`config.mk`:
```
export PLATFORM = asap7
export DESIGN_NAME = regfile_multiport
export DESIGN_NICKNAME = d
export VERILOG_FILES = /design/src/rtl/regfile_multiport.sv
export SDC_FILE = /design/constraint.sdc
export NUM_CORES = 2
export LEC_CHECK = 0
export BUFFER_PORTS_ARGS = -buffer_cell BUFx2_ASAP7_75t_R
export CAP_MARGIN = 20
export CORE_ASPECT_RATIO = 0.8
export CORE_UTILIZATION = 45
export CORNER = TC
export CTS_BUF_LIST = BUFx16f_ASAP7_75t_R
export CTS_CLUSTER_SIZE = 25
export DETAILED_ROUTE_END_ITERATION = 7
export PLACE_DENSITY = 0.66
export SYNTH_ARGS = -nofsm -noshare
export SYNTH_HDL_FRONTEND = slang
export SYNTH_SLANG_ARGS = --single-unit
```
`constraint.sdc`:
```
# times in ps, capacitances in fF
create_clock -name clk -period 320 [get_ports clk]
set_input_delay 64 -clock clk [delete_from_list [all_inputs] [get_ports clk]]
set_output_delay 64 -clock clk [all_outputs]
set_load 10 [all_outputs]
```
`src/rtl/regfile_multiport.sv`:
```
// Multi-port integer register file: registered reads, optional write bypass,
// hardwired x0 and a same-address write conflict flag.
module regfile_multiport #(
    parameter int XLEN     = 32,
    parameter int NUM_REGS = 32,
    parameter int NUM_RD   = 2,
    parameter int NUM_WR   = 1,
    parameter int BYPASS   = 1,
    parameter int ZERO_REG = 1,
    localparam int AW      = $clog2(NUM_REGS)
) (
    input  logic                   clk,
    input  logic                   reset,
    input  logic [NUM_WR-1:0]      wr_en,
    input  logic [NUM_WR*AW-1:0]   wr_addr,
    input  logic [NUM_WR*XLEN-1:0] wr_data,
    input  logic [NUM_RD-1:0]      rd_en,
    input  logic [NUM_RD*AW-1:0]   rd_addr,
    output logic [NUM_RD*XLEN-1:0] rd_data,
    output logic                   wr_conf
);

    logic [XLEN-1:0] mem [NUM_REGS];

    logic [NUM_WR-1:0] we_eff;
    logic [AW-1:0]     wa [NUM_WR];
    logic [XLEN-1:0]   wd [NUM_WR];
    logic [AW-1:0]     ra [NUM_RD];
    logic [XLEN-1:0]   rd_next [NUM_RD];
    logic [XLEN-1:0]   rd_q [NUM_RD];
    logic              conf_next;

    genvar gp;
    genvar gq;

    for (gp = 0; gp < NUM_WR; gp++) begin : g_wr
        assign wa[gp] = wr_addr[gp*AW +: AW];
        assign wd[gp] = wr_data[gp*XLEN +: XLEN];
        // a write to x0 is dropped entirely when x0 is hardwired
        assign we_eff[gp] = wr_en[gp] &&
                            !((ZERO_REG != 0) && (wa[gp] == '0));
    end

    for (gq = 0; gq < NUM_RD; gq++) begin : g_rd
        assign ra[gq] = rd_addr[gq*AW +: AW];
        assign rd_data[gq*XLEN +: XLEN] = rd_q[gq];
    end

    if (NUM_WR == 2) begin : g_conf
        assign conf_next = we_eff[0] && we_eff[1] && (wa[0] == wa[1]);
    end else begin : g_noconf
        assign conf_next = 1'b0;
    end

    // read value per port: stored contents, overridden by a matching write
    always_comb begin
        for (int q = 0; q < NUM_RD; q++) begin
            rd_next[q] = mem[ra[q]];
            if (BYPASS != 0) begin
                for (int p = 0; p < NUM_WR; p++) begin
                    if (we_eff[p] && (wa[p] == ra[q])) begin
                        rd_next[q] = wd[p];
                    end
                end
            end
            if ((ZERO_REG != 0) && (ra[q] == '0)) begin
                rd_next[q] = '0;
            end
        end
    end

    // register array update; higher port index is applied last and wins
    always_ff @(posedge clk) begin
        if (reset) begin
            for (int i = 0; i < NUM_REGS; i++) begin
                mem[i] <= '0;
            end
        end else begin
            for (int p = 0; p < NUM_WR; p++) begin
                if (we_eff[p]) begin
                    mem[wa[p]] <= wd[p];
                end
            end
        end
    end

    // read data registers hold their value while the port is idle
    always_ff @(posedge clk) begin
        if (reset) begin
            for (int q = 0; q < NUM_RD; q++) begin
                rd_q[q] <= '0;
            end
        end else begin
            for (int q = 0; q < NUM_RD; q++) begin
                if (rd_en[q]) begin
                    rd_q[q] <= rd_next[q];
                end
            end
        end
    end

    // one-cycle flag for two ports writing the same live register
    always_ff @(posedge clk) begin
        if (reset) begin
            wr_conf <= 1'b0;
        end else begin
            wr_conf <= conf_next;
        end
    end

endmodule

```
=== After elaboration in Yosys (flattened, before gate mapping) ===
Memory sizes are Yosys's and may differ from the RTL's.
Index checks and enable logic that the tools add are counted.

* Reduce and logical (&&, ||, !) cells: 8
* Bitwise logic cells: 2
* Equal/unequal tests: 2
* Multiplexer cells: 20

{| class="wikitable"
|+ Operators by type and width
! operator !! number
|-
| $mux 32 || 7
|-
| $reduce_or 32->1 || 1
|-
| $logic_not 5->1 || 3
|-
| $mux 1 || 12
|-
| $eq 5x5->1 || 2
|-
| $mux 5 || 1
|-
| $logic_and 1x1->1 || 3
|-
| $or 1x1->1 || 2
|-
| $logic_not 1->1 || 1
|}

* RAM bits: 1088
* Logic and storage cells: 34
* Memories kept: 2
* Output and inout port bits: 65
* Input bits: 52
* Bits in registers: 0

{| class="wikitable"
|+ Memories
! memory !! depth !! width !! read ports !! clocked after memory_dff !! wr ports !! line !! text
|-
| mem || 32 || 32 || 2 || 0 || 32 || 23 || <nowiki>logic [XLEN-1:0] mem [NUM_REGS];</nowiki>
|-
| rd_q || 2 || 32 || 2 || 0 || 2 || 30 || <nowiki>logic [XLEN-1:0] rd_q [NUM_RD];</nowiki>
|}

=== Longest topological paths before layout ===
* Word-level depth: 8
* Depth in mapped cells: 10
* Gate-level depth less buffers: 6

=== Worst setup path before layout ===
Ideal clock, no wire load.

* Kind: input to register
* Start: input port wr_addr[2]
* End: memory mem[9][12]
* Setup time: 18.0 ps
* Path buffers: 4
* Data required time: 302.0 ps
* Slack: -0.9 ps
* Cell stages on the path: 10
* Data arrival time: 302.9 ps
* Cells stage by stage: BUFx3 > OR5x1 > NAND2x1 > BUFx6f > OR4x2 > OR2x2 > BUFx6f > BUFx4f > OAI21x1 > OA21x2

{| class="wikitable"
|+ RTL lines
! item !! line !! text
|-
| start, declared || 15 || <nowiki>input logic [NUM_WR*AW-1:0] wr_addr,</nowiki>
|-
| end, declared || 23 ||
|}

==> results by stage <==
Outcome:
- The run finished with clean final reports.

Worst setup path:
- The maximum fanout count along the critical path is 15.
- In this run the worst setup path begins at rd_addr[6].
- The depth of the worst register-to-register path is 6.
- The worst setup path is of the primary input to register kind.
- The worst setup path is launched from a primary input.
- The required time at the worst-slack endpoint is 394 ps.
- The kind of capture point of the worst setup path is a register.
- Data arrives at the worst endpoint at about 370 ps.
- The origin of the critical flop-to-flop path is mem[23][8]$_SDFFCE_PN0P_.

Hold path:
- The worst hold path begins at wr_data[23].
- The cell depth of the worst hold path is 2.
- The worst hold path belongs to the class primary input to register.

Yosys:
- The share of the synthesized area in compound gates (AO/OA/AOI/OAI) is 41.2%.
- In the synthesized netlist, the number of instances is 7303.
- The synthesized flop and latch total is around 1100.
- The combinational family with the most area after synthesis is compound AO/OA/AOI/OAI gates.
- The count of cell types in the netlist is 41.
- The total nets after synthesis is 7355.
- The post-synthesis share of cell area spent on and, or, nand and nor gates is between 10% and 20%.
- The xor and xnor area share after synthesis is 0.177%.
- For this run, the number of Yosys warnings is 1.
- A synthesized cell averages 0.124 um2.
- The synthesized-area fraction occupied by adder cells is 0%.
- The cell area after synthesis is 905 um2.
- For this run, the register share of the synthesized area comes to 34.0%.

STA:
- The worst setup slack after layout is 24.3 ps.
- Counting I/O delays and the setup requirement, the final critical path takes ~300 ps.
- The maximum clock skew at final layout is 13.3 ps.
- At the pin with the least slew margin, the transition time is 258 ps.
- The top achievable clock speed is 3380 MHz.
- The relative slew slack is about a fifth.
- Setup repair after global routing left no endpoint under its margin.
- Setup violations remaining at the end of the flow were counted as 0.
- The final number of max-transition violations is 0.
- The share of the cycle needed by the critical path after routing is 92.4%.
- The final hold violation count came to 0.

Place:
- Port buffering added around 120 buffers.
- After legalization and detailed placement, the total HPWL measured 22.1 mm.
- The worst setup slack before clock tree synthesis is -57.9 ps.
- The last weighted congestion value of the routability-driven placer is between 0.6 and 0.7.

Route:
- The detail route stage leaves a number of antenna-violating nets equal to 0.
- The routed wire length per instance is 3.89 um.
- Before antenna repair, the detailed router went through 7 iterations.
- The ratio of routed vias to standard cells is 9.46.
- For this run, design rule violations remaining after detail routing come to 0.
- Summed over all layers, the routed wires come to slightly above 30 mm.
- The final route contains 75100 vias.
- For this block, the initial DRC count from the detailed router was 1860.

Floorplanning:
- The area of the die is ~2200 um2.
- The number of I/O pins is 117.
- The initialized floorplan defines 148 standard-cell rows.
- The x dimension of the die is 52.1 um.
- The height of the chip is 42.1 um.
- The effective utilization at floorplan is a little under half.
- The area of the placeable core is 2000 um2.

Global routing:
- The first global-routing pass estimated 42.3 mm of wire.
- The global routing usage summed across all routing layers is 16.2%.
- The pin count of the biggest net entering global routing is a little under 60.
- The total overflow left after global routing is 0.
- The number of global-route vias before repair is 61000.

Cells and area:
- Cells fill 48.7% of the core in the end.
- The storage element area is 308 um2.
- The library cell used most frequently in the layout, excluding fill and tap cells, is DFFHQNx1_ASAP7_75t_R.
- The repair_antennas step left the layout with diodes totalling 0.
- The area occupied by multi-input gates is a little over 500 um2.
- For this run, the post-layout net count is 7507.
- The post-route netlist has 39.4% of its cells at a drive strength greater than 1.
- Leaving out fill and tap cells, the most frequent cells in the layout are 1056 x DFFHQNx1_ASAP7_75t_R, 1032 x OA21x2_ASAP7_75t_R, 963 x OAI21x1_ASAP7_75t_R, 610 x AO21x1_ASAP7_75t_R, 603 x NAND2x1_ASAP7_75t_R.
- The filler cells instantiated in the layout total 9777.
- The area growth from synthesis to layout is 7.71%.

Clock tree:
- The number of clock buffers inserted by TritonCTS is 57.
- The TritonCTS clock tree is done.
- The maximum level of the CTS H-tree is 2.
- The number of sinks handled by clock tree synthesis is between 1000 and 1500.
- The buffer depth of the longest clock path is 3.
- The clock root buffer master is BUFx16f_ASAP7_75t_R.
- Clock latency on the worst-skew pair, taken at its later pin, is 96 ps.
- The number of instances resized during post-cts repair is 0.
- Post-CTS timing repair inserted 0 buffers for setup.
- The post-CTS clock slew at the launch and capture registers of the worst setup and hold paths is 17 ps.
- The count of hold buffers inserted by post-cts repair is 0.

Job:
- Max-cap violations in this run came to 0.

Power and ir drop:
- The leakage power of the design is 1030 nW.
- The largest vdd supply drop is 6.95 mV.
- The power density relative to cell area is roughly 8600 nW/um2.
==> worst paths after layout <==
| kind | endpoint | slack (ps) |
|---|---|---|
| worst min-delay path | mem[10][23]$_SDFFCE_PN0P_ | 25 |
| worst max register to register | rd_q[0][8]$_SDFFCE_PP0P_ | 41 |
| worst max-delay path | rd_q[0][48]$_SDFFCE_PP0P_ | 24 |
| worst min register to register | mem[30][29]$_SDFFCE_PN0P_ | 66 |
==> cells by family (layout without fill, tap and decap cells) <==
| kind of cell | after synthesis | count (layout) |
|---|---|---|
| AO/OA/AOI/OAI | 3412 | 3412 |
| XOR/XNOR | 10 | 10 |
| buffers and inverters | 1344 | 1536 |
| flip-flops | 1056 | 1056 |
| other | 1 | 1 |
| AND/OR/NAND/NOR | 1480 | 1480 |
==> where the power goes <==
part	internal (mW)	switching (mW)	leakage, nW
sequential	4.01	0.0675	232
clock	1.31	1.47	32.6
combinational	0.650	0.905	768
==> cell type report <==
class                      count  share of cell area, %
multi-input combinational   4902                   52.0
sequential                  1056                   31.6
timing repair buffer         898                   10.3
inverter                     539                   2.44
clock buffer                  59                   1.94
tap                          446                   1.33
clock inverter                40                  0.302
tie                            1                0.00449
==> Yosys cell counts, drive strengths merged <==
library cell	number	area (um2)
DFFHQN	1056	308
OA21	1032	105
OAI21	963	112
BUF	805	66.0
AO21	611	53.5
NAND2	608	53.5
INV	539	23.6
OA211	500	58.3
AND2	372	32.6
OR3	183	16.0
NOR2	136	12.0
AOI22	118	17.2
AO221	87	12.7
OR4	75	7.68
AO22	55	7.22
AND5	49	5.72
AND3	34	2.97
AO32	23	2.68
AO222	12	2.10
OR2	11	0.962
XOR2	10	1.60
AND4	6	0.642
AO33	6	0.875
OR5	6	0.744
OA222	3	0.525
AOI21	2	0.233
TIELO	1	0.0437
==> critical path: stages <==
cell and delay, ps:
BUFx8_ASAP7_75t_R 28, BUFx3_ASAP7_75t_R 49, AND2x4_ASAP7_75t_R 39, BUFx6f_ASAP7_75t_R 26
AO22x1_ASAP7_75t_R 39, NAND2x1_ASAP7_75t_R 12, AND5x1_ASAP7_75t_R 49, AO222x2_ASAP7_75t_R 29
==> registers in the layout, indices dropped and copies added, names as in the netlist <==
signal / count
rd_q: 64
mem: 992
==> routing by layer <==
layer | vias to the layer above | wire [um] | GRT usage, %
M1 | 25800 | - | -
M2 | 41800 | 10500 | 38.7
M3 | 6744 | 14000 | 31.4
M4 | 676 | 5220 | 6.06
M5 | 34 | 1020 | 3.34
M6 | 2 | 63 | 0.0588
M7 | - | 1 | 0
==> stage by stage <==
stage / TNS (ps) / area [um2] / power [mW] / std cells / hold WS, ps
2_1_floorplan: -24.4 / 905 / 5.34 / 7303 / 64.9
3_3_place_gp: -21745 / 953 / 5.74 / 7842 / 65.9
3_5_place_dp: -22270 / 953 / 5.75 / 7842 / 65.9
4_1_cts: 0 / 975 / 8.37 / 7941 / 9.60
5_1_grt: 0 / 975 / 8.53 / 7941 / 15.8
6_report: 0 / 975 / 8.41 / 7941 / 25.1
Power figures use the tool's default switching activity.
